This design was run with modified .lib files in place of the original ASAP7 PDK's. Gate delays, capacitances and power were changed (see the excerpt below), so these are not the results of the original ASAP7. The PDK's .lef, .gds and wire RC files are unchanged.

--- src/rtl/gp_arb_if.sv ---
// Core-side register bus between gp_arb and the register core.
// The arbiter drives address/data/strobe; the core returns registered
// read data and an error flag one cycle after the access.
interface gp_arb_if #(
   parameter int AW = 8,
   parameter int DW = 32
) ();
   logic [AW-1:0] oWADR;
   logic          oWR;
   logic [DW-1:0] oWDAT;
   logic [AW-1:0] oRADR;
   logic [DW-1:0] iRDAT;
   logic          iERR;

   modport master (
      output oWADR, oWR, oWDAT, oRADR,
      input  iRDAT, iERR
   );

   modport slave (
      input  oWADR, oWR, oWDAT, oRADR,
      output iRDAT, iERR
   );
endinterface

--- src/rtl/gp_arb.sv ---
// Two-requester arbiter in front of a single register core.
// One transaction per grant: IDLE -> ISSUE -> RESP, ACK pulse back in IDLE.
//
// state | meaning
// ------+-----------------------------------------------------------
// IDLE  | waiting; grants the winning eligible request
// ISSUE | latched command driven onto the core bus for one cycle
// RESP  | core read data / error valid; captured for the winner
module gp_arb #(
   parameter int RR = 1,
   parameter int AW = 8,
   parameter int DW = 32
) (
   input  logic          iCLK,
   input  logic          iRSTN,
   input  logic          iREQ0,
   input  logic          iREQ1,
   input  logic          iWE0,
   input  logic          iWE1,
   input  logic [AW-1:0] iADR0,
   input  logic [AW-1:0] iADR1,
   input  logic [DW-1:0] iWDAT0,
   input  logic [DW-1:0] iWDAT1,
   output logic          oACK0,
   output logic          oACK1,
   output logic [DW-1:0] oRDAT0,
   output logic [DW-1:0] oRDAT1,
   output logic          oERR0,
   output logic          oERR1,
   output logic          oBUSY,
   gp_arb_if.master      core
);

   typedef enum logic [1:0] {
      IDLE  = 2'd0,
      ISSUE = 2'd1,
      RESP  = 2'd2
   } stateT;

   stateT         state;
   stateT         stateNxt;
   logic          grant;
   logic          winner;
   logic          lastGnt;
   logic          cmdIdx;
   logic          cmdWe;
   logic [AW-1:0] cmdAdr;
   logic [DW-1:0] cmdWdat;
   logic          elig0;
   logic          elig1;

   // A requester still high during its own ACK cycle is not re-granted.
   assign elig0 = iREQ0 & ~oACK0;
   assign elig1 = iREQ1 & ~oACK1;

   // Winner select: tie goes to the requester not granted last (RR) or to 0.
   always_comb begin
      winner = 1'b0;
      if (elig0 && elig1) begin
         winner = (RR != 0) ? ~lastGnt : 1'b0;
      end else if (elig1) begin
         winner = 1'b1;
      end
   end

   // Next-state logic; grant marks the IDLE->ISSUE transition.
   always_comb begin
      stateNxt = state;
      grant    = 1'b0;
      case (state)
         IDLE: begin
            if (elig0 || elig1) begin
               stateNxt = ISSUE;
               grant    = 1'b1;
            end
         end
         ISSUE:   stateNxt = RESP;
         RESP:    stateNxt = IDLE;
         default: stateNxt = IDLE;
      endcase
   end

   // State register plus command latch and last-grant pointer, loaded on grant.
   always_ff @(posedge iCLK or negedge iRSTN) begin
      if (!iRSTN) begin
         state   <= IDLE;
         lastGnt <= 1'b1;
         cmdIdx  <= 1'b0;
         cmdWe   <= 1'b0;
         cmdAdr  <= '0;
         cmdWdat <= '0;
      end else begin
         state <= stateNxt;
         if (grant) begin
            lastGnt <= winner;
            cmdIdx  <= winner;
            cmdWe   <= winner ? iWE1 : iWE0;
            cmdAdr  <= winner ? iADR1 : iADR0;
            cmdWdat <= winner ? iWDAT1 : iWDAT0;
         end
      end
   end

   // Response capture for the latched winner; the other side holds its value.
   always_ff @(posedge iCLK or negedge iRSTN) begin
      if (!iRSTN) begin
         oACK0  <= 1'b0;
         oACK1  <= 1'b0;
         oRDAT0 <= '0;
         oRDAT1 <= '0;
         oERR0  <= 1'b0;
         oERR1  <= 1'b0;
      end else begin
         oACK0 <= 1'b0;
         oACK1 <= 1'b0;
         if (state == RESP) begin
            if (cmdIdx == 1'b0) begin
               oACK0  <= 1'b1;
               oRDAT0 <= core.iRDAT;
               oERR0  <= core.iERR;
            end else begin
               oACK1  <= 1'b1;
               oRDAT1 <= core.iRDAT;
               oERR1  <= core.iERR;
            end
         end
      end
   end

   // Core bus carries the latched command only during ISSUE, zero otherwise.
   assign core.oWR   = (state == ISSUE) & cmdWe;
   assign core.oWADR = (state == ISSUE) ? cmdAdr : '0;
   assign core.oRADR = (state == ISSUE) ? cmdAdr : '0;
   assign core.oWDAT = (state == ISSUE) ? cmdWdat : '0;
   assign oBUSY      = (state != IDLE);

endmodule
--- src/flat_wrapper.sv ---
// flat-port wrapper written by rule: the top's interface ports become plain ports
module gp_arb_flat 
#(
   parameter int RR = 1,
   parameter int AW = 8,
   parameter int DW = 32
)
  (iCLK, iRSTN, iREQ0, iREQ1, iWE0, iWE1, iADR0, iADR1, iWDAT0, iWDAT1, oACK0, oACK1, oRDAT0, oRDAT1, oERR0, oERR1, oBUSY, core_oWADR, core_oWR, core_oWDAT, core_oRADR, core_iRDAT, core_iERR);
  gp_arb_if #(.AW(AW), .DW(DW)) core_i ();
  input  logic iCLK;
  input  logic iRSTN;
  input  logic iREQ0;
  input  logic iREQ1;
  input  logic iWE0;
  input  logic iWE1;
  input  logic [AW-1:0] iADR0;
  input  logic [AW-1:0] iADR1;
  input  logic [DW-1:0] iWDAT0;
  input  logic [DW-1:0] iWDAT1;
  output logic oACK0;
  output logic oACK1;
  output logic [DW-1:0] oRDAT0;
  output logic [DW-1:0] oRDAT1;
  output logic oERR0;
  output logic oERR1;
  output logic oBUSY;
  output wire logic [$bits(core_i.oWADR)-1:0] core_oWADR;
  output wire logic [$bits(core_i.oWR)-1:0] core_oWR;
  output wire logic [$bits(core_i.oWDAT)-1:0] core_oWDAT;
  output wire logic [$bits(core_i.oRADR)-1:0] core_oRADR;
  input wire logic [$bits(core_i.iRDAT)-1:0] core_iRDAT;
  input wire logic [$bits(core_i.iERR)-1:0] core_iERR;
  assign core_oWADR = core_i.oWADR;
  assign core_oWR = core_i.oWR;
  assign core_oWDAT = core_i.oWDAT;
  assign core_oRADR = core_i.oRADR;
  assign core_i.iRDAT = core_iRDAT;
  assign core_i.iERR = core_iERR;
  gp_arb #(.RR(RR), .AW(AW), .DW(DW)) u_core (.iCLK(iCLK), .iRSTN(iRSTN), .iREQ0(iREQ0), .iREQ1(iREQ1), .iWE0(iWE0), .iWE1(iWE1), .iADR0(iADR0), .iADR1(iADR1), .iWDAT0(iWDAT0), .iWDAT1(iWDAT1), .oACK0(oACK0), .oACK1(oACK1), .oRDAT0(oRDAT0), .oRDAT1(oRDAT1), .oERR0(oERR0), .oERR1(oERR1), .oBUSY(oBUSY), .core(core_i));
endmodule
--- config.mk ---
export PLATFORM = asap7
export DESIGN_NAME = gp_arb_flat
export DESIGN_NICKNAME = d
export VERILOG_FILES = /design/src/rtl/gp_arb_if.sv /design/src/rtl/gp_arb.sv /design/src/flat_wrapper.sv
export SDC_FILE = /design/constraint.sdc
export NUM_CORES = 1
export LEC_CHECK = 0
export BUFFER_PORTS_ARGS = -buffer_cell BUFx2_ASAP7_75t_R
export CAP_MARGIN = 20
export CORE_MARGIN = 1
export CORE_UTILIZATION = 50
export CORNER = WC
export CTS_CLUSTER_SIZE = 14
export DETAILED_ROUTE_END_ITERATION = 10
export HOLD_SLACK_MARGIN = 3.0
export PLACE_DENSITY = 0.8
export SYNTH_ARGS = -nofsm -noshare
export SYNTH_HDL_FRONTEND = slang
export SYNTH_SLANG_ARGS = --single-unit
export WC_NLDM_LIB_FILES = /design/modified/asap7sc7p5t_AO_RVT_SS_nldm_211120.lib /design/modified/asap7sc7p5t_INVBUF_RVT_SS_nldm_220122.lib /design/modified/asap7sc7p5t_OA_RVT_SS_nldm_211120.lib /design/modified/asap7sc7p5t_SIMPLE_RVT_SS_nldm_211120.lib /design/modified/asap7sc7p5t_SEQ_RVT_SS_nldm_220123.lib
--- constraint.sdc ---
# times in ps, capacitances in fF
create_clock -name iCLK -period 560 [get_ports iCLK]
set_input_delay 0 -clock iCLK [delete_from_list [all_inputs] [get_ports iCLK]]
set_output_delay 0 -clock iCLK [all_outputs]
set_load 3 [all_outputs]
--- asap7_excerpts/config.mk ---
# Excerpt of asap7/config.mk
# The design's config.mk overrides what is set with ?=.
export DONT_USE_CELLS          = *x1p*_ASAP7* *xp*_ASAP7*
export DONT_USE_CELLS          += SDF* ICG*
export MIN_ROUTING_LAYER       ?= M2
export MIN_CLK_ROUTING_LAYER   ?= M4
export MAX_ROUTING_LAYER       ?= M7
--- asap7_excerpts/tech.lef ---
# Excerpt of asap7/lef/asap7_tech_1x_201209.lef
LAYER M2
  TYPE ROUTING ;
  DIRECTION HORIZONTAL ;
  WIDTH 0.018 ;
  PITCH 0.045 0.036 ;
END M2
LAYER M3
  TYPE ROUTING ;
  DIRECTION VERTICAL ;
  PITCH 0.036 ;
  WIDTH 0.018 ;
END M3
LAYER M4
  TYPE ROUTING ;
  DIRECTION HORIZONTAL ;
  PITCH 0.048 ;
  WIDTH 0.024 ;
END M4
LAYER M5
  TYPE ROUTING ;
  DIRECTION VERTICAL ;
  PITCH 0.048 ;
  WIDTH 0.024 ;
END M5
LAYER M6
  TYPE ROUTING ;
  DIRECTION HORIZONTAL ;
  PITCH 0.064 ;
  WIDTH 0.032 ;
END M6
LAYER M7
  TYPE ROUTING ;
  DIRECTION VERTICAL ;
  PITCH 0.064 ;
  WIDTH 0.032 ;
  TYPE ROUTING ;
  DIRECTION VERTICAL ;
END M7
# Excerpt of asap7/lef/asap7sc7p5t_28_R_1x_220121a.lef
SITE asap7sc7p5t
  CLASS CORE ;
  SIZE 0.054 BY 0.270 ;
END asap7sc7p5t
--- asap7_excerpts/setRC.tcl ---
# Excerpt of asap7/setRC.tcl
# kohm/um and fF/um, for estimates until the routed wires are extracted.
set_layer_rc -layer M2 -resistance 4.62311E-02 -capacitance 1.84542E-01
set_layer_rc -layer M3 -resistance 3.63251E-02 -capacitance 1.53955E-01
set_layer_rc -layer M4 -resistance 2.03083E-02 -capacitance 1.89434E-01
set_layer_rc -layer M5 -resistance 1.93005E-02 -capacitance 1.71593E-01
set_layer_rc -layer M6 -resistance 1.18619E-02 -capacitance 1.76146E-01
set_layer_rc -layer M7 -resistance 1.25311E-02 -capacitance 1.47030E-01
set_wire_rc -signal -resistance 3.23151E-02 -capacitance 1.73323E-01
set_wire_rc -clock -resistance 5.13971E-02 -capacitance 1.44549E-01
--- asap7_excerpts/modified/cells.lib ---
/* Modified .lib (not the original ASAP7 values) */
/* An excerpt, not the whole library; the values are the modified ones that the flow read. It holds,
   for a selection of cell families, the type with the most total area after synthesis of run 1.
   Some cells of the worst setup path after layout of run 1 are included. Delay tables are given for
   some arcs of that path, cut to the rows and columns near its slews and loads. Of an arc's
   conditions, only those that set its delay on the path are kept. The other tables are samples, cut
   to their first index points. All files have the units and conditions of the first. Other cells,
   attributes and tables are omitted. */
/* /design/modified/asap7sc7p5t_AO_RVT_SS_nldm_211120.lib (modified) */
library (asap7sc7p5t_AO_RVT_SS_nldm_211120) {
  delay_model : table_lookup;
  capacitive_load_unit (1,ff);
  leakage_power_unit : "1pW";
  time_unit : "1ps";
  voltage_unit : "1V";
  nom_voltage : 0.63;
  lu_table_template (delay_template_7x7_x1) {
    variable_1 : input_net_transition;
    variable_2 : total_output_net_capacitance;
  }
  cell (AO21x2_ASAP7_75t_R) {
    area : 0.10206;
    pin (Y) {
      direction : output;
      function : "(A1 * A2) + (B)";
      max_capacitance : 92.16;
      timing () {
        related_pin : "A2";
        timing_sense : positive_unate;
        timing_type : combinational;
        cell_rise (delay_template_7x7_x1) {
          index_1 ("40, 80");
          index_2 ("1.44, 2.88");
          values ( \
            "77.6291, 88.5711", \
            "96.2168, 107.525" \
          );
        }
      }
    }
    pin (A1) {
      direction : input;
      capacitance : 0.350168;
      rise_capacitance : 0.350168;
      fall_capacitance : 0.345456;
    }
    pin (A2) {
      direction : input;
      capacitance : 0.360186;
      rise_capacitance : 0.360186;
      fall_capacitance : 0.360116;
    }
    pin (B) {
      direction : input;
      capacitance : 0.360596;
      rise_capacitance : 0.358043;
      fall_capacitance : 0.360596;
    }
  }
  cell (AOI22x1_ASAP7_75t_R) {
    area : 0.1458;
    leakage_power () {
      value : 1896.64;
    }
    pin (Y) {
      direction : output;
      function : "(!A1 * !B1) + (!A1 * !B2) + (!A2 * !B1) + (!A2 * !B2)";
      max_capacitance : 46.08;
      timing () {
        related_pin : "B1";
        timing_sense : negative_unate;
        timing_type : combinational;
        when : "(!A1 * A2 * B2)";
        cell_rise (delay_template_7x7_x1) {
          index_1 ("20, 40, 80");
          index_2 ("0.72, 1.44");
          values ( \
            "42.5107, 51.436", \
            "51.5288, 61.1831", \
            "63.7375, 75.4558" \
          );
        }
      }
    }
    pin (A1) {
      direction : input;
      capacitance : 0.671606;
      rise_capacitance : 0.671606;
      fall_capacitance : 0.662706;
    }
    pin (A2) {
      direction : input;
      capacitance : 0.763021;
      rise_capacitance : 0.763021;
      fall_capacitance : 0.762715;
    }
    pin (B1) {
      direction : input;
      capacitance : 0.612767;
      rise_capacitance : 0.612767;
      fall_capacitance : 0.61081;
    }
    pin (B2) {
      direction : input;
      capacitance : 0.706078;
      rise_capacitance : 0.699543;
      fall_capacitance : 0.706078;
    }
  }
}
/* /design/modified/asap7sc7p5t_INVBUF_RVT_SS_nldm_220122.lib (modified) */
library (asap7sc7p5t_INVBUF_RVT_SS_nldm_211120) {
  lu_table_template (delay_template_7x7_x1) {
    variable_1 : input_net_transition;
    variable_2 : total_output_net_capacitance;
  }
  power_lut_template (power_template_7x7_x1) {
    variable_1 : input_transition_time;
    variable_2 : total_output_net_capacitance;
  }
  cell (BUFx2_ASAP7_75t_R) {
    area : 0.0729;
    leakage_power () {
      value : 1301.27;
    }
    pin (Y) {
      direction : output;
      function : "A";
      max_capacitance : 92.16;
      timing () {
        related_pin : "A";
        timing_sense : positive_unate;
        timing_type : combinational;
        cell_rise (delay_template_7x7_x1) {
          index_1 ("40, 80, 160");
          index_2 ("1.44, 2.88, 5.76");
          values ( \
            "43.3084, 49.5552, 60.9758", \
            "55.3343, 61.7571, 73.3273", \
            "71.8983, 78.714, 90.3723" \
          );
        }
      }
      internal_power () {
        related_pin : "A";
        rise_power (power_template_7x7_x1) {
          index_1 ("5, 10, 20");
          index_2 ("1.44, 2.88");
          values ( \
            "0.176645, 0.184691", \
            "0.174203, 0.181979", \
            "0.16883, 0.175419" \
          );
        }
      }
    }
    pin (A) {
      direction : input;
      capacitance : 0.38494;
      rise_capacitance : 0.38494;
      fall_capacitance : 0.384845;
    }
  }
  cell (BUFx6f_ASAP7_75t_R) {
    area : 0.1458;
    pin (Y) {
      direction : output;
      function : "A";
      max_capacitance : 184.32;
      timing () {
        related_pin : "A";
        timing_sense : positive_unate;
        timing_type : combinational;
        cell_rise (delay_template_7x7_x1) {
          index_1 ("40, 80");
          index_2 ("2.88, 5.76");
          values ( \
            "38.5616, 42.9657", \
            "49.5166, 54.1502" \
          );
        }
      }
    }
    pin (A) {
      direction : input;
      capacitance : 0.850622;
      rise_capacitance : 0.850622;
      fall_capacitance : 0.849695;
    }
  }
  cell (INVx1_ASAP7_75t_R) {
    area : 0.04374;
    leakage_power () {
      value : 565.726;
    }
    pin (Y) {
      direction : output;
      function : "!A";
      max_capacitance : 46.08;
      timing () {
        related_pin : "A";
        timing_sense : negative_unate;
        timing_type : combinational;
        cell_rise (delay_template_7x7_x1) {
          index_1 ("5, 10");
          index_2 ("0.72, 1.44");
          values ( \
            "11.9232, 17.548", \
            "14.0466, 19.7101" \
          );
        }
      }
    }
    pin (A) {
      direction : input;
      capacitance : 0.428287;
      rise_capacitance : 0.428287;
      fall_capacitance : 0.427803;
    }
  }
}
/* /design/modified/asap7sc7p5t_OA_RVT_SS_nldm_211120.lib (modified) */
library (asap7sc7p5t_OA_RVT_SS_nldm_211120) {
  lu_table_template (delay_template_7x7_x1) {
    variable_1 : input_net_transition;
    variable_2 : total_output_net_capacitance;
  }
  cell (OA21x2_ASAP7_75t_R) {
    area : 0.10206;
    leakage_power () {
      value : 2121.33;
    }
    pin (Y) {
      direction : output;
      function : "(A1 * B) + (A2 * B)";
      max_capacitance : 92.16;
      timing () {
        related_pin : "A1";
        timing_sense : positive_unate;
        timing_type : combinational;
        cell_rise (delay_template_7x7_x1) {
          index_1 ("5, 10, 20");
          index_2 ("1.44, 2.88");
          values ( \
            "32.0091, 38.1595", \
            "33.6321, 39.7909", \
            "37.2915, 43.421" \
          );
        }
      }
    }
    pin (A1) {
      direction : input;
      capacitance : 0.482225;
      rise_capacitance : 0.477831;
      fall_capacitance : 0.482225;
    }
    pin (A2) {
      direction : input;
      capacitance : 0.510349;
      rise_capacitance : 0.510349;
      fall_capacitance : 0.509616;
    }
    pin (B) {
      direction : input;
      capacitance : 0.499712;
      rise_capacitance : 0.499712;
      fall_capacitance : 0.494014;
    }
  }
}
/* /design/modified/asap7sc7p5t_SIMPLE_RVT_SS_nldm_211120.lib (modified) */
library (asap7sc7p5t_SIMPLE_RVT_SS_nldm_211120) {
  lu_table_template (delay_template_7x7_x1) {
    variable_1 : input_net_transition;
    variable_2 : total_output_net_capacitance;
  }
  power_lut_template (power_template_7x7_x1) {
    variable_1 : input_transition_time;
    variable_2 : total_output_net_capacitance;
  }
  cell (AND2x2_ASAP7_75t_R) {
    area : 0.08748;
    leakage_power () {
      value : 2732.74;
    }
    pin (Y) {
      direction : output;
      function : "(A * B)";
      max_capacitance : 92.16;
      timing () {
        related_pin : "A";
        timing_sense : positive_unate;
        timing_type : combinational;
        cell_rise (delay_template_7x7_x1) {
          index_1 ("5, 10, 20");
          index_2 ("1.44, 2.88, 5.76");
          values ( \
            "45.3306, 54.4198, 70.4288", \
            "47.6149, 56.6997, 72.7198", \
            "51.8114, 60.8678, 76.883" \
          );
        }
      }
    }
    pin (A) {
      direction : input;
      capacitance : 0.389322;
      rise_capacitance : 0.389322;
      fall_capacitance : 0.380324;
    }
    pin (B) {
      direction : input;
      capacitance : 0.426638;
      rise_capacitance : 0.426203;
      fall_capacitance : 0.426638;
    }
  }
  cell (NAND2x1_ASAP7_75t_R) {
    area : 0.08748;
    leakage_power () {
      value : 703.731;
    }
    pin (Y) {
      direction : output;
      function : "(!A) + (!B)";
      max_capacitance : 46.08;
      timing () {
        related_pin : "A";
        timing_sense : negative_unate;
        timing_type : combinational;
        cell_rise (delay_template_7x7_x1) {
          index_1 ("20, 40, 80, 160");
          index_2 ("1.44, 2.88");
          values ( \
            "32.1546, 44.2008", \
            "41.6549, 53.9103", \
            "56.3455, 72.0938", \
            "76.6738, 98.0879" \
          );
        }
      }
    }
    pin (A) {
      direction : input;
      capacitance : 0.943397;
      rise_capacitance : 0.943397;
      fall_capacitance : 0.910268;
    }
    pin (B) {
      direction : input;
      capacitance : 0.942933;
      rise_capacitance : 0.942839;
      fall_capacitance : 0.942933;
    }
  }
  cell (NOR2x1_ASAP7_75t_R) {
    area : 0.08748;
    leakage_power () {
      value : 1731.24;
    }
    pin (Y) {
      direction : output;
      function : "(!A * !B)";
      max_capacitance : 46.08;
      timing () {
        related_pin : "A";
        timing_sense : negative_unate;
        timing_type : combinational;
        cell_rise (delay_template_7x7_x1) {
          index_1 ("5, 10");
          index_2 ("0.72, 1.44, 2.88");
          values ( \
            "25.1005, 33.4706, 50.0283", \
            "28.0382, 36.4705, 53.0962" \
          );
        }
      }
      internal_power () {
        related_pin : "B";
        rise_power (power_template_7x7_x1) {
          index_1 ("5, 10, 20");
          index_2 ("0.72, 1.44");
          values ( \
            "0.333057, 0.337904", \
            "0.324127, 0.329942", \
            "0.316924, 0.321654" \
          );
        }
      }
    }
    pin (A) {
      direction : input;
      capacitance : 0.714556;
      rise_capacitance : 0.69395;
      fall_capacitance : 0.714556;
    }
    pin (B) {
      direction : input;
      capacitance : 0.726297;
      rise_capacitance : 0.726297;
      fall_capacitance : 0.724988;
    }
  }
  cell (OR2x2_ASAP7_75t_R) {
    area : 0.08748;
    leakage_power () {
      value : 1293.65;
    }
    pin (Y) {
      direction : output;
      function : "(A) + (B)";
      max_capacitance : 92.16;
      timing () {
        related_pin : "A";
        timing_sense : positive_unate;
        timing_type : combinational;
        cell_rise (delay_template_7x7_x1) {
          index_1 ("5, 10, 20");
          index_2 ("1.44, 2.88, 5.76");
          values ( \
            "29.9503, 36.0425, 47.0688", \
            "32.1123, 38.1987, 49.2598", \
            "36.2089, 42.2796, 53.3141" \
          );
        }
      }
    }
    pin (A) {
      direction : input;
      capacitance : 0.454113;
      rise_capacitance : 0.446057;
      fall_capacitance : 0.454113;
    }
    pin (B) {
      direction : input;
      capacitance : 0.467348;
      rise_capacitance : 0.467348;
      fall_capacitance : 0.466382;
    }
  }
  cell (TIEHIx1_ASAP7_75t_R) {
    area : 0.04374;
    leakage_power () {
      value : 0.789964;
    }
    pin (H) {
      direction : output;
      function : "1";
    }
  }
}
/* /design/modified/asap7sc7p5t_SEQ_RVT_SS_nldm_220123.lib (modified) */
library (asap7sc7p5t_SEQ_RVT_SS_nldm_220123) {
  lu_table_template (delay_template_7x7) {
    variable_1 : input_net_transition;
    variable_2 : total_output_net_capacitance;
  }
  power_lut_template (passive_power_template_7x1) {
    variable_1 : input_transition_time;
  }
  cell (DFFASRHQNx1_ASAP7_75t_R) {
    area : 0.37908;
    leakage_power () {
      value : 3123.42;
    }
    pin (QN) {
      direction : output;
      function : "IQN";
      max_capacitance : 46.08;
      timing () {
        related_pin : "CLK";
        timing_sense : non_unate;
        timing_type : rising_edge;
        cell_fall (delay_template_7x7) {
          index_1 ("20, 40, 80");
          index_2 ("0.72, 1.44, 2.88");
          values ( \
            "106.49, 118.085, 135.697", \
            "115.053, 126.646, 144.27", \
            "128.712, 140.351, 157.976" \
          );
        }
      }
    }
    pin (CLK) {
      direction : input;
      capacitance : 0.373225;
      rise_capacitance : 0.373225;
      fall_capacitance : 0.372721;
      internal_power () {
        when : "(!D * !RESETN * !SETN * !QN)";
        rise_power (passive_power_template_7x1) {
          index_1 ("5, 10, 20");
          values ( \
            "0.265335, 0.26337, 0.260258" \
          );
        }
      }
    }
    pin (D) {
      direction : input;
      capacitance : 0.453917;
      rise_capacitance : 0.453917;
      fall_capacitance : 0.448656;
    }
    pin (RESETN) {
      direction : input;
      capacitance : 0.605461;
      rise_capacitance : 0.605461;
      fall_capacitance : 0.602917;
    }
    pin (SETN) {
      direction : input;
      capacitance : 0.882713;
      rise_capacitance : 0.882713;
      fall_capacitance : 0.882274;
    }
    ff (IQN,IQNN) {
      clear : "!SETN";
      clocked_on : "CLK";
      next_state : "!D";
      preset : "!RESETN";
    }
  }
}
The following results are with the modified .lib, not the original.
== Word level (Yosys, flattened, before mapping) ==
Index checks and enable logic that the tools add are counted.

* Logic and storage cells: 43
* Input port bits: 119
* Bits in registers: 113
* Output and inout port bits: 118

* Bitwise logic cells: 7
* Reductions and logical operators: 6
* Equal/unequal tests: 3
* Mux-type cells: 15

{| class="wikitable"
|+ Operator list
! operator !! number
|-
| $mux W32 || 2
|-
| $mux W8 || 2
|-
| $mux W1 || 9
|-
| $not A1 Y1 || 4
|-
| $pmux W2 S2 || 1
|-
| $reduce_and A2 Y1 || 2
|-
| $and A1 B1 Y1 || 3
|-
| $eq A2 B1 Y1 const B || 1
|-
| $eq A2 B2 Y1 const B || 1
|-
| $logic_not A2 Y1 || 1
|-
| $mux W2 || 1
|-
| $ne A2 B1 Y1 const B || 1
|-
| $reduce_bool A2 Y1 || 1
|-
| $logic_and A1 B1 Y1 || 1
|-
| $logic_or A1 B1 Y1 || 1
|}

== Longest topological paths before layout ==
Gate-level depths: netlist of run 1.

* Word-level depth: 5
* Depth in mapped cells: 7
* Depth with buffers taken out: 5

== Worst setup path before layout of run 1 ==
No wires, ideal clock.

* Kind: register -> register
* Start point: reg u_core.state[1]
* End point: reg u_core.cmdWdat[14]
* Cell stages (with the launch flop): 8
* Slack: 63.7 ps
* Period minus slack after synthesis: 496.3 ps
* Data required time: 504.1 ps
* Path buffers: 3
* Library setup time: 55.9 ps
* Arrival time: 440.4 ps
* Cells stage by stage: DFFASRHQNx1 > NAND2x2 > AO21x1 > BUFx3 > BUFx12f > BUFx12f > AOI21x1 > AOI22x1

* Cells in the longest elaborated chain, start to end: 2

{| class="wikitable"
|+ Ends and longest elaborated chain
! item !! line !! text
|-
| start, declared || gp_arb.sv:40 || <nowiki>stateT state;</nowiki>
|-
| start signal, assigned || gp_arb.sv:93 || <nowiki>state <= stateNxt;</nowiki>
|-
| $logic_not A2 Y1 || gp_arb.sv:70 || <nowiki>case (state)</nowiki>
|-
| $mux W1 || gp_arb.sv:70 ||
|-
| end signal, assigned || gp_arb.sv:99 || <nowiki>cmdWdat <= winner ? iWDAT1 : iWDAT0;</nowiki>
|-
| end, declared || gp_arb.sv:48 || <nowiki>logic [DW-1:0] cmdWdat;</nowiki>
|}

No other way between the ends.
A chain may end at the register's enable or synchronous reset.

== Worst setup path after layout of run 1 ==
* Start point: reg u_core.oACK1
* End point: reg u_core.cmdWdat[30]

* Cells in the longest elaborated chain, start to end: 5
* Elaborated cells on any way between the ends: 9
* Classes of those cells: 5 x mux; 2 x bitwise; 2 x reduce/logical

{| class="wikitable"
|+ Ends and longest elaborated chain
! item !! line !! text
|-
| start, declared || gp_arb.sv:25 || <nowiki>output logic oACK1,</nowiki>
|-
| start signal, assigned || gp_arb.sv:108 || <nowiki>oACK1 <= 1'b0;</nowiki>
|-
| start signal, assigned || gp_arb.sv:115 || <nowiki>oACK1 <= 1'b0;</nowiki>
|-
| start signal, assigned || gp_arb.sv:122 || <nowiki>oACK1 <= 1'b1;</nowiki>
|-
| $not A1 Y1 (*) || gp_arb.sv:54 || <nowiki>assign elig1 = iREQ1 & ~oACK1;</nowiki>
|-
| $and A1 B1 Y1 (*) || gp_arb.sv:54 ||
|-
| $mux W1 (tied with other cells) || gp_arb.sv:61 || <nowiki>end else if (elig1) begin</nowiki>
|-
| $mux W1, on equally long branches || gp_arb.sv:59, gp_arb.sv:72 ||
|-
| $mux W32 / $mux W1 (equally long branches) || gp_arb.sv:99, gp_arb.sv:70 ||
|}

Mark *: on every way between the ends. The rest lies on a longest branch, timed or not.

== Use of the excerpt's cells after synthesis of run 1 ==
{| class="wikitable"
|+ Instances and area
! library cell !! number !! area (um^2)
|-
| DFFASRHQNx1 || 113 || 42.836
|-
| BUFx2 || 94 || 6.853
|-
| NOR2x1 || 74 || 6.474
|-
| AOI22x1 || 41 || 5.978
|-
| NAND2x1 || 44 || 3.849
|-
| INVx1 || 73 || 3.193
|-
| AND2x2 || 33 || 2.887
|-
| OA21x2 || 2 || 0.204
|-
| OR2x2 || 2 || 0.175
|-
| TIEHIx1 || 1 || 0.044
|-
| types not in the excerpt (10) || 131 || 13.253
|-
| all cells || 608 || 85.745
|}

== Worst setup path after layout of run 1, arc by arc ==
Loads are pin plus wire capacitance. Wire resistance can move a delay away from a plain table lookup.

* Kind: register -> register
* Launch clock arrival: 132.0 ps

{| class="wikitable"
|+ Arcs
! library cell !! arc !! edge in and out !! input wire delay (ps) !! input transition (ps) !! fanout !! load capacitance (fF) !! cell delay (ps)
|-
| DFFASRHQNx1 || CLK to QN || rise to fall || 0.0 || 24.3 || 2 || 1.69 || 122.9
|-
| NAND2x1 || A to Y || fall to rise || 0.1 || 59.0 || 3 || 2.38 || 57.6
|-
| AO21x2 || A2 to Y || rise to rise || 0.2 || 67.8 || 2 || 2.22 || 96.5
|-
| BUFx6f || A to Y || rise to rise || 0.1 || 48.9 || 3 || 4.64 || 43.5
|-
| BUFx12f || A to Y || rise to rise || 0.5 || 22.0 || 22 || 20.02 || 40.3
|-
| AOI21x1 || B to Y || rise to fall || 4.1 || 42.2 || 1 || 1.19 || 42.8
|-
| AOI22x1 || B1 to Y || fall to rise || 0.2 || 61.1 || 1 || 1.12 || 63.9
|-
| BUFx2 || A to Y || rise to rise || 0.2 || 81.6 || 1 || 0.91 || 53.3
|}

* Arrival time: 658.2 ps
* Data required time: 654.4 ps
* Slack: -3.8 ps

The following results are with the modified .lib, not the original.
==> results of run 1 <==
-- final timing paths --
kind	start	endpoint
worst max register to register	u_core.oACK1	u_core.cmdWdat[30]
worst min-delay path	iWDAT1[25]	u_core.cmdWdat[25]
worst min register to register	u_core.cmdWdat[19]	u_core.cmdWdat[19]
worst max-delay path	u_core.oACK1	u_core.cmdWdat[30]
min in group asynchronous	iRSTN	u_core.oRDAT0[17]
max in group asynchronous	iRSTN	u_core.lastGnt
-- cell type report --
type	count	area, µm²	area share
Clock buffer	17	3.37	0.0248
Clock inverter	15	2.97	0.0219
Inverter	75	3.32	0.0245
Multi-Input combinational cell	309	30.9	0.228
Sequential cell	113	42.8	0.316
Tap cell	96	2.80	0.0206
Tie cell	113	4.94	0.0364
Timing Repair Buffer	585	44.6	0.328
-- power by group through the flow --
| stage | clock network [W] | logic (W) | registers, W |
|---|---|---|---|
| 3_3_place_gp | 0 | 0.000623 | 0.000448 |
| 5_1_grt | 0.000250 | 0.000824 | 0.000453 |
| 2_1_floorplan | 0 | 0.000550 | 0.000442 |
| 6_report | 0.000241 | 0.000795 | 0.000449 |
| 3_5_place_dp | 0 | 0.000626 | 0.000449 |
| 4_1_cts | 0.000241 | 0.000726 | 0.000444 |
-- placed cells by master (no fill, tap or decap), types with 17 or more instances in the layout --
cell,Yosys,routed
BUFx2,94,563
DFFASRHQNx1,113,113
TIEHIx1,1,113
INVx1,73,73
NOR2x1,74,71
AO21x1,68,66
NAND2x1,44,44
AOI21x1,42,42
AOI22x1,41,41
AND2x2,33,33
BUFx10,0,17
-- registers in the layout (all words and copies together) (netlist names) --
signal          flops
u_core.cmdWe        1
u_core.cmdIdx       1
u_core.oRDAT1      32
u_core.oERR0        1
u_core.cmdWdat     32
u_core.oRDAT0      32
u_core.oACK0        1
u_core.state        2
u_core.oACK1        1
u_core.cmdAdr       8
u_core.lastGnt      1
u_core.oERR1        1
-- kinds of logic after synthesis --
family	count (synthesis)
AO/OA/AOI/OAI	153
flip-flops	113
buffers and inverters	185
other	1
AND/OR/NAND/NOR	156
-- metrics by stage --
step | area (µm²) | setup WS (ps) | power [W]
after floorplan | 90.6 | 63.7 | 0.000992
after global routing | 136 | -12.9 | 0.00153
after CTS | 126 | 1.68 | 0.00141
after global placement | 105 | 68.6 | 0.00107
final | 136 | -3.81 | 0.00148
after detailed placement | 105 | 57.2 | 0.00108
-- layer usage --
metal / track usage / routed length, µm / up-vias
M1: - / - / 2944
M2: 0.246 / 767 / 4196
M3: 0.232 / 1280 / 808
M4: 0.0557 / 387 / 127
M5: 0.0366 / 109 / 4
M6: 0 / 4 / 0
M7: 0 / 0 / -
-- critical path: cells and delay by family, from the launching register on --
| kind | cells | cell delay, ps |
|---|---|---|
| AOI/OAI and AO/OA | 3 | 203 |
| buffers and inverters | 3 | 137 |
| DFF | 1 | 123 |
| and+or+nand+nor | 1 | 58 |
-- repair_timing --
action,in CTS,in global routing
endpoints found under the hold margin,177,82
hold buffers,200,129
endpoints found under the setup margin,0,51
setup buffers,0,1
==> impl_results.md, run 1 <==
- Worst-path fanout max: 22
- H-tree depth: 4
- Pwr dens: about 11000 mW/mm²
- TritonCTS buffer count: 17
- CTS tree: built
- Crit path DAT: between 600 and 700 ps
- Synthesized flop and latch total: approximately 110
- Area contributors post-synth: DFFASRHQNx1, BUFx2, NOR2x1
- Total grt overflow: 0
- Leakage: approximately 1100 nW
- Vias per inst: around 6.1
- Worst-path cell chain: NAND2x1 > AO21x2 > BUFx6f > BUFx12f > AOI21x1 > AOI22x1 > BUFx2
- Skew-Pair Late Insertion Delay: between 100 and 150 ps
- Vias in the first global route: a little under 7000
- Hold slack: roughly 4.7 ps
- Post-synthesis compound-gate area fraction: 0.199
- Area Overhead vs Synth: 58.3%
- Site Rows: 48
- Gr usage total: 0.116
- Worst rel slew slack: 0.455
- Failing checks: negative setup slack
- Antenna Cells: 0
- Chip Width: roughly 15 µm
- Top FF cell, synth: DFFASRHQNx1
- Post-synth cell types: 20
- Setup ws final: -3.81 ps
- Crit end category: flop
- DRC Markers: 0
- Switch Pwr: between 0.0004 and 0.0005 W
- Outcome: finished, violations left
- Yosys top cell by area: DFFASRHQNx1
- First-pass GRT wire length: between 3000 and 4000 µm
- CTS Sinks: ~110
- RSZ-0062 raised after global routing: yes
- Fill cells: 609
- Worst-path clk slew: 25 ps
- Post-synthesis simple-gate area fraction: 0.160
- GP Congestion: 0.584
- Largest family of logic cells by synthesized area: compound AO/OA/AOI/OAI gates
- Top cell type's share of synthesized area: 0.500
- Max rail drop VDD: 4.69 mV
- Share of cells above drive strength 1: 0.540
- Max Fclk: 1.77 GHz
- First-pass iteration count of the detailed router: 4
- DP Cell Count: just under 1000
- Clock network fraction of total power: 0.162
- DP HPWL: about 1300 µm
- Sw frac: 0.313
- Xor/xnor share of the synthesized area: 0
- IO Pins: 237
- Final #Nets: around 1300
- Largest net degree at the start of global routing: between 70 and 80
- DRT iter0 DRCs: between 150 and 200
- Seq/Total Area, Yosys: 0.500
- Via count: 8079
- Post-synthesis adder-cell area fraction: 0
- Critical Path RT: ~650 ps
- Final Cycle Share: 1.01
- Count leader, synth: DFFASRHQNx1
- Measured slew at the worst slew-check pin: 174 ps
- Final setup viols: 2
- Sum Neg Setup Slack: -4.61 ps
- MaxCap Viol Count: 0
- Worst setup SP type: flop
- Tmin final: roughly 560 ps
- Antenna Violating Nets Remaining: 0
- Hold Crit Class: in2reg
- R2R setup slack: -4 ps
- Post-Syn Area per Cell: around 0.14 µm²
- Internal: between 0.001 and 0.0015 W
- IO buf count: between 200 and 250
- Critical Path Slowest Stage Cell: DFFASRHQNx1
- CORE AREA: between 150 and 200 µm²
- Starting Density: 0.506
- Skew final: 8.10 ps
- Max-slew violations: 0
- DR WL/cell: ~1.9 µm
- Post-layout util: 0.802
- Final Non-Filler Cells: 1323
- Worst setup path class: reg2reg
- Part of the power in registers: 0.302
- Ys Warns: 1
- Final Hold Viols: 0
- Most frequent cells after synthesis: DFFASRHQNx1, BUFx2, NOR2x1
- Die H: around 15 µm
- Clk buf depth: 2
- Async SR Flop Fraction: 1.00
- Synth Cell Area: ~86 µm²
- Worst reg-to-reg path cell count: 7
- Hold Path Stages: 5
- Final wirelength: about 2500 µm
- Combinational Power Share: 0.535
- Syn Inst Count: 608
- Die ar.: 228 µm²
- Clock Tree Root: BUFx4
- Critical path's largest stage delay: ~120 ps
Power figures use the tool's default switching activity.
==> run 2: changes to the inputs <==
--- a/config.mk
+++ b/config.mk
@@ -8,12 +8,12 @@
 export BUFFER_PORTS_ARGS = -buffer_cell BUFx2_ASAP7_75t_R
 export CAP_MARGIN = 20
 export CORE_MARGIN = 1
-export CORE_UTILIZATION = 50
+export CORE_UTILIZATION = 52
 export CORNER = WC
 export CTS_CLUSTER_SIZE = 14
 export DETAILED_ROUTE_END_ITERATION = 10
 export HOLD_SLACK_MARGIN = 3.0
-export PLACE_DENSITY = 0.8
+export PLACE_DENSITY = 0.83
 export SYNTH_ARGS = -nofsm -noshare
 export SYNTH_HDL_FRONTEND = slang
 export SYNTH_SLANG_ARGS = --single-unit
The following results are with the modified .lib, not the original.
==> impl_results.md, run 2 (synthesized netlist as in run 1, its figures left out) <==
- Outcome: finished, violations left
- Failing checks: negative setup slack
- DP Cell Count: 952 (-0.94%)
- Internal: 0.00101 W (-0.94%)
- Most common cell after layout, fill and taps aside: BUFx2
- Critical path's largest stage delay: 111 ps (-12 ps)
- Most frequent cells in the layout: BUFx2, DFFASRHQNx1, TIEHIx1
- IO buf count: 236 (unchanged)
- Final Cycle Share: 1.02 (+0.0177)
- Part of the power in registers: 0.307 (+0.005)
- Area Overhead vs Synth: 55.3%
- Worst-path clk slew: 23 ps (-2 ps)
- Final wirelength: 2660 µm (+4.5%)
- Antenna Cells: 0 (unchanged)
- Pwr dens: 11000 mW/mm² (+0.78%)
- MaxCap Viol Count: 0 (unchanged)
- CTS Sinks: 113 (unchanged)
- Worst setup SP type: flop
- Crit path DAT: 693 ps (+35 ps)
- Leakage: 1100 nW (-2.1%)
- GP Congestion: 0.570 (-2.5%)
- Worst-path fanout max: 67 (+200%)
- Antenna Violating Nets Remaining: 0 (unchanged)
- Worst-path cell chain: BUFx6f > INVx1 > AND3x1 > BUFx8 > NOR2x1 > AO21x1 > BUFx2
- Vias in the first global route: 6945 (+0.30%)
- Worst setup path class: reg2reg
- H-tree depth: 4 (unchanged)
- DR WL/cell: 2.03 µm (+5.3%)
- Chip Width: 14.8 µm (-1.7%)
- Die ar.: 220 µm² (-3.3%)
- Hold slack: 8.05 ps (+3.37 ps)
- Max Fclk: 1.74 GHz (-1.7%)
- DRC Markers: 0 (unchanged)
- Starting Density: 0.528 (+0.0217)
- Fill cells: 595 (-2.3%)
- Largest net degree at the start of global routing: 68 (-4.2%)
- Total grt overflow: 0 (unchanged)
- Critical Path Slowest Stage Cell: DFFASRHQNx1
- Critical Path RT: 680 ps (+25 ps)
- Gr usage total: 0.120 (+0.00451)
- IO Pins: 237 (unchanged)
- Clk buf depth: 2 (unchanged)
- Final setup viols: 4 (+2)
- Via count: 8218 (+1.7%)
- DP HPWL: 1330 µm (-1.1%)
- CORE AREA: 162 µm² (-4.1%)
- Final Non-Filler Cells: 1313 (-0.76%)
- TritonCTS buffer count: 17 (unchanged)
- Final #Nets: 1325 (-0.60%)
- First-pass GRT wire length: 3450 µm (+1.6%)
- Clock Tree Root: BUFx4
- Skew-Pair Late Insertion Delay: 131 ps (-2 ps)
- Tmin final: 574 ps (+9.92 ps)
- Max-slew violations: 0 (unchanged)
- Hold Crit Class: in2reg
- Die H: 14.8 µm (-1.7%)
- Share of cells above drive strength 1: 0.540 (about the same)
- Bufs and invs on worst path: 4 (+1)
- Clock network fraction of total power: 0.153 (-0.009)
- First-pass iteration count of the detailed router: 4 (unchanged)
- Max rail drop VDD: 3.81 mV (-19%)
- Sw frac: 0.311 (-0.00131)
- DRT iter0 DRCs: 196 (+21%)
- Worst rel slew slack: 0.227 (-0.228)
- Final Hold Viols: 0 (unchanged)
- Largest regs: u_core.cmdWdat x32, u_core.oRDAT0 x32, u_core.oRDAT1 x32
- Crit end category: flop
- Top Family by Delay on Critical Path: buffers and inverters
- Site Rows: 47 (-2.1%)
- Vias per inst: 6.26 (+2.5%)
- Measured slew at the worst slew-check pin: 247 ps (+72.9 ps)
- Combinational Power Share: 0.540 (+0.005)
- Setup ws final: -13.7 ps (-9.92 ps)
- Switch Pwr: 0.000457 W (-1.5%)
- CTS tree: built
- Skew final: 7.68 ps (-0.420 ps)
[run 2: metal layers]
layer | vias up | GRT usage | wire, µm | part of all wire
M7 | - | 0 | 0 | 0
M6 | 0 | 0 | 0 | 0
M5 | 0 | 0.0402 | 142 | 0.053
M4 | 145 | 0.0610 | 401 | 0.15
M3 | 869 | 0.240 | 1340 | 0.51
M2 | 4276 | 0.251 | 771 | 0.29
M1 | 2928 | - | - | -
[run 2: final cells by class]
| cell class | instances | area (µm²) | area share |
|---|---|---|---|
| clock inverter | 9 | 0.802 | 0.00602 |
| multi-input combinational | 309 | 31.1 | 0.234 |
| inverter | 75 | 3.34 | 0.0251 |
| timing repair buffer | 577 | 43.4 | 0.326 |
| tap | 94 | 2.74 | 0.0206 |
| sequential | 113 | 42.8 | 0.322 |
| tie | 113 | 4.94 | 0.0371 |
| clock buffer | 23 | 3.98 | 0.0299 |
[run 2: worst register-to-register path, delay by kind of cell (launching register included)]
family	cells	stage delay, ps
simple gates	2	177
flops	1	111
buf+inv	4	183
compound gates	1	91
[run 2: path summary, 6_finish.rpt]
path | from | endpoint | slack [ps] | cells after the start
hold / removal | iWDAT1[25] | u_core.cmdWdat[25] | 8 | 5
min in group asynchronous | iRSTN | u_core.cmdWdat[7] | 15 | 6
hold reg to reg | u_core.cmdWdat[30] | u_core.cmdWdat[30] | 122 | 1
max in group asynchronous | iRSTN | u_core.oRDAT0[14] | 356 | 7
setup reg to reg | u_core.state[1] | u_core.oRDAT0[16] | -14 | 7
setup / recovery | u_core.state[1] | u_core.oRDAT0[16] | -14 | 7
[run 2: through the flow]
| stage | total power (W) | util | TNS [ps] | cell area [µm²] | setup WS [ps] |
|---|---|---|---|---|---|
| after floorplan | 0.000992 | - | 0 | 90.6 | 63.7 |
| after global placement | 0.00105 | 0.638 | 0 | 104 | 65.8 |
| after detailed placement | 0.00106 | 0.638 | 0 | 104 | 54.5 |
| final | 0.00147 | 0.820 | -24.8 | 133 | -13.7 |
| after CTS | 0.00138 | 0.758 | 0 | 123 | 10.5 |
| after global routing | 0.00151 | 0.820 | -22.0 | 133 | -6.11 |
[run 2: timing repair]
item | 4_1_cts | 5_1_grt
setup buffers | 0 | 1
cloned | 0 | 3
setup endpoints to repair | 15 | 52
endpoints found under the hold margin | 177 | 77
hold buffers | 199 | 126
[run 2: power by group through the flow]
stage                     Combinational [W]  Clock [W]  Sequential [W]
final                              0.000792   0.000225        0.000450
after global routing               0.000819   0.000234        0.000454
after CTS                          0.000710   0.000226        0.000445
after detailed placement           0.000612          0        0.000449
after global placement             0.000607          0        0.000448
after floorplan                    0.000550          0        0.000442
==> run 3: changes to the inputs <==
--- a/config.mk
+++ b/config.mk
@@ -8,12 +8,12 @@
 export BUFFER_PORTS_ARGS = -buffer_cell BUFx2_ASAP7_75t_R
 export CAP_MARGIN = 20
 export CORE_MARGIN = 1
-export CORE_UTILIZATION = 52
+export CORE_UTILIZATION = 55
 export CORNER = WC
 export CTS_CLUSTER_SIZE = 14
 export DETAILED_ROUTE_END_ITERATION = 10
 export HOLD_SLACK_MARGIN = 3.0
-export PLACE_DENSITY = 0.83
+export PLACE_DENSITY = 0.87
 export SYNTH_ARGS = -nofsm -noshare
 export SYNTH_HDL_FRONTEND = slang
 export SYNTH_SLANG_ARGS = --single-unit
==> constraint.sdc (replaced) <==
# times in ps, capacitances in fF
create_clock -name iCLK -period 680 [get_ports iCLK]
set_input_delay 0 -clock iCLK [delete_from_list [all_inputs] [get_ports iCLK]]
set_output_delay 0 -clock iCLK [all_outputs]
set_load 3 [all_outputs]
The following results are with the modified .lib, not the original.
==> impl_results.md, run 3 (synthesized netlist as in run 1, its figures left out) <==
- Outcome: complete, no violations
- Final setup viols: 0 (-4)
- Vias in the first global route: 6885 (-0.86%)
- Die ar.: 210 µm² (-4.7%)
- Critical Path RT: 680 ps (about the same)
- DRC Markers: 0 (unchanged)
- Largest net degree at the start of global routing: 68 (unchanged)
- Max-slew violations: 0 (unchanged)
- MaxCap Viol Count: 0 (unchanged)
- H-tree depth: 4 (unchanged)
- Site Rows: 45 (-4.3%)
- Total grt overflow: 0 (unchanged)
- Clock Tree Root: BUFx4
- Largest regs: u_core.cmdWdat x32, u_core.oRDAT0 x32, u_core.oRDAT1 x32
- Starting Density: 0.568 (+0.0402)
- Clk buf depth: 2 (unchanged)
- Top Family by Delay on Critical Path: simple AND/OR/NAND/NOR gates
- Pwr dens: 9050 mW/mm² (-18%)
- Crit path DAT: 620 ps (-74 ps)
- M3 wire length: 1370 µm (+1.8%)
- First-pass GRT wire length: 3380 µm (-2.1%)
- Antenna Cells: 0 (unchanged)
- Clock network fraction of total power: 0.160 (+0.007)
- TritonCTS buffer count: 17 (unchanged)
- Final instance area: 133 µm² (-0.42%)
- Hold slack: 5.92 ps (-2.13 ps)
- Final Hold Viols: 0 (unchanged)
- Internal: 0.000818 W (-19%)
- Most common cell after layout, fill and taps aside: BUFx2
- M2 GRT Util: 0.261 (+0.00942)
- Max rail drop VDD: 3.45 mV (-9.5%)
- Via count: 8145 (-0.89%)
- Critical Path Slowest Stage Cell: DFFASRHQNx1
- M3 Resource Use GR: 0.252 (+0.0121)
- Tmin final: roughly 620 ps
- Final Cycle Share: 0.911
- Worst-path clk slew: 24 ps (+2 ps)
- Share of cells above drive strength 1: 0.534 (-0.00574)
- Gr busiest metal: M2
- Crit end category: primary output
- M2 Routed Length: 745 µm (-3.4%)
- DP HPWL: 1310 µm (-1.8%)
- DRT iter0 DRCs: 274 (+40%)
- Pwr Total: 0.00120 W (-18%)
- Critical path's largest stage delay: 147 ps (+36 ps)
- Fill cells: 475 (-20%)
- GP Congestion: 0.581 (+1.9%)
- Placed inst area: 103 µm² (-0.67%)
- Worst setup path class: reg2out
- Sum Neg Setup Slack: 0 ps (+24.8 ps)
- IO buf count: 236 (unchanged)
- Hold Buf Count CTS: 196 (-1.5%)
- CTS Sinks: 113 (unchanged)
- Die H: 14.5 µm (-2.4%)
- Switch Pwr: 0.000381 W (-17%)
- Measured slew at the worst slew-check pin: 200 ps (-47.1 ps)
- Worst rel slew slack: 0.374 (+0.147)
- Leakage: 1080 nW (-1.5%)
- Grt M4 use: 0.0494 (-0.0116)
- Setup bufs post-CTS: 0 (unchanged)
- CORE AREA: 151 µm² (-7.1%)
- Max Fclk: 1.61 GHz
- IO Pins: 237 (unchanged)
- Skew-Pair Late Insertion Delay: 133 ps (+2 ps)
- Part of the power in registers: 0.308 (about the same)
- Gr usage total: 0.126 (+0.00522)
- Most frequent cells in the layout: BUFx2, DFFASRHQNx1, TIEHIx1
- Hold Crit Class: in2reg
- First-pass iteration count of the detailed router: 4 (unchanged)
- Worst-path fanout max: 37 (-45%)
- DR WL/cell: 2.02 µm (-0.34%)
- Final #Nets: 1325 (unchanged)
- WL M4: 378 µm (-5.7%)
- Worst setup SP type: flop
- Antenna Violating Nets Remaining: 0 (unchanged)
- Chip Width: 14.5 µm (-2.4%)
- Vias per inst: 6.22 (-0.59%)
- Area Overhead vs Synth: 54.7%
- Final wirelength: 2640 µm (-0.64%)
- Sw frac: 0.317 (+0.00576)
- CTS tree: built
- RSZ-0062 raised after global routing: no
- Worst-path cell chain: NAND2x1 > BUFx6f > NOR2x1 > BUFx2
- Skew final: 7.49 ps (-0.191 ps)
- Combinational Power Share: 0.532 (-0.008)
- Bufs and invs on worst path: 2 (-2)
## run 3: cell types whose count changed in the layout (fill, tap and decap cells not counted), sizes merged
| cell | previous run | this run |
|---|---|---|
| INV | 84 | 88 |
| BUF | 600 | 594 |
| CKINVDC | 0 | 2 |
## run 3: through the flow
stage | cells | setup slack [ps] | util
2_1_floorplan | 720 | 184 | -
3_3_place_gp | 944 | 155 | 0.682
3_5_place_dp | 944 | 148 | 0.682
4_1_cts | 1172 | 70.0 | 0.813
5_1_grt | 1309 | 34.0 | 0.879
6_report | 1309 | 60.3 | 0.879
## run 3: layout make-up
cell class,instances,area (µm²),share of cell area
well taps,90,2.62,0.0198
flip-flops and latches,113,42.8,0.323
tie cells,113,4.94,0.0373
multi-input cells,309,30.8,0.232
inverters,75,3.32,0.0251
repair buffers,577,42.8,0.323
clock inverters,15,1.98,0.0150
clock buffers,17,3.37,0.0254
## run 3: worst paths after layout
kind / start / endpoint / slack [ps] / depth (start not counted)
setup / recovery: u_core.state[1] / core_oWDAT[16] / 60 / 4
hold / removal: iWDAT1[29] / u_core.cmdWdat[29] / 6 / 5
setup reg to reg: u_core.oACK0 / u_core.cmdWdat[20] / 61 / 7
hold reg to reg: u_core.oRDAT1[5] / u_core.oRDAT1[5] / 133 / 2
max in group asynchronous: iRSTN / u_core.lastGnt / 549 / 6
min in group asynchronous: iRSTN / u_core.cmdWdat[23] / 12 / 6
## run 3: power groups by stage
stage / Clock (W) / Sequential [W] / Combinational [W]
global route: 0.000198 / 0.000373 / 0.000660
detailed placement: 0 / 0.000370 / 0.000502
CTS: 0.000190 / 0.000366 / 0.000582
global placement: 0 / 0.000369 / 0.000497
floorplan: 0 / 0.000364 / 0.000453
finish: 0.000192 / 0.000370 / 0.000638
## run 3: worst reg2reg max path, stage delays in order (launching register included)
cell,delay [ps]
DFFASRHQNx1,120
AND2x2,65
AO21x2,99
BUFx6f,97
NAND2x1,55
BUFx2,49
AOI22x1,42
BUFx2,56
## run 3: layer usage
metal | part of all wire | up-vias
M1 | - | 2928
M2 | 0.28 | 4161
M3 | 0.52 | 888
M4 | 0.14 | 168
M5 | 0.057 | 0
M6 | 0 | 0
M7 | 0 | -
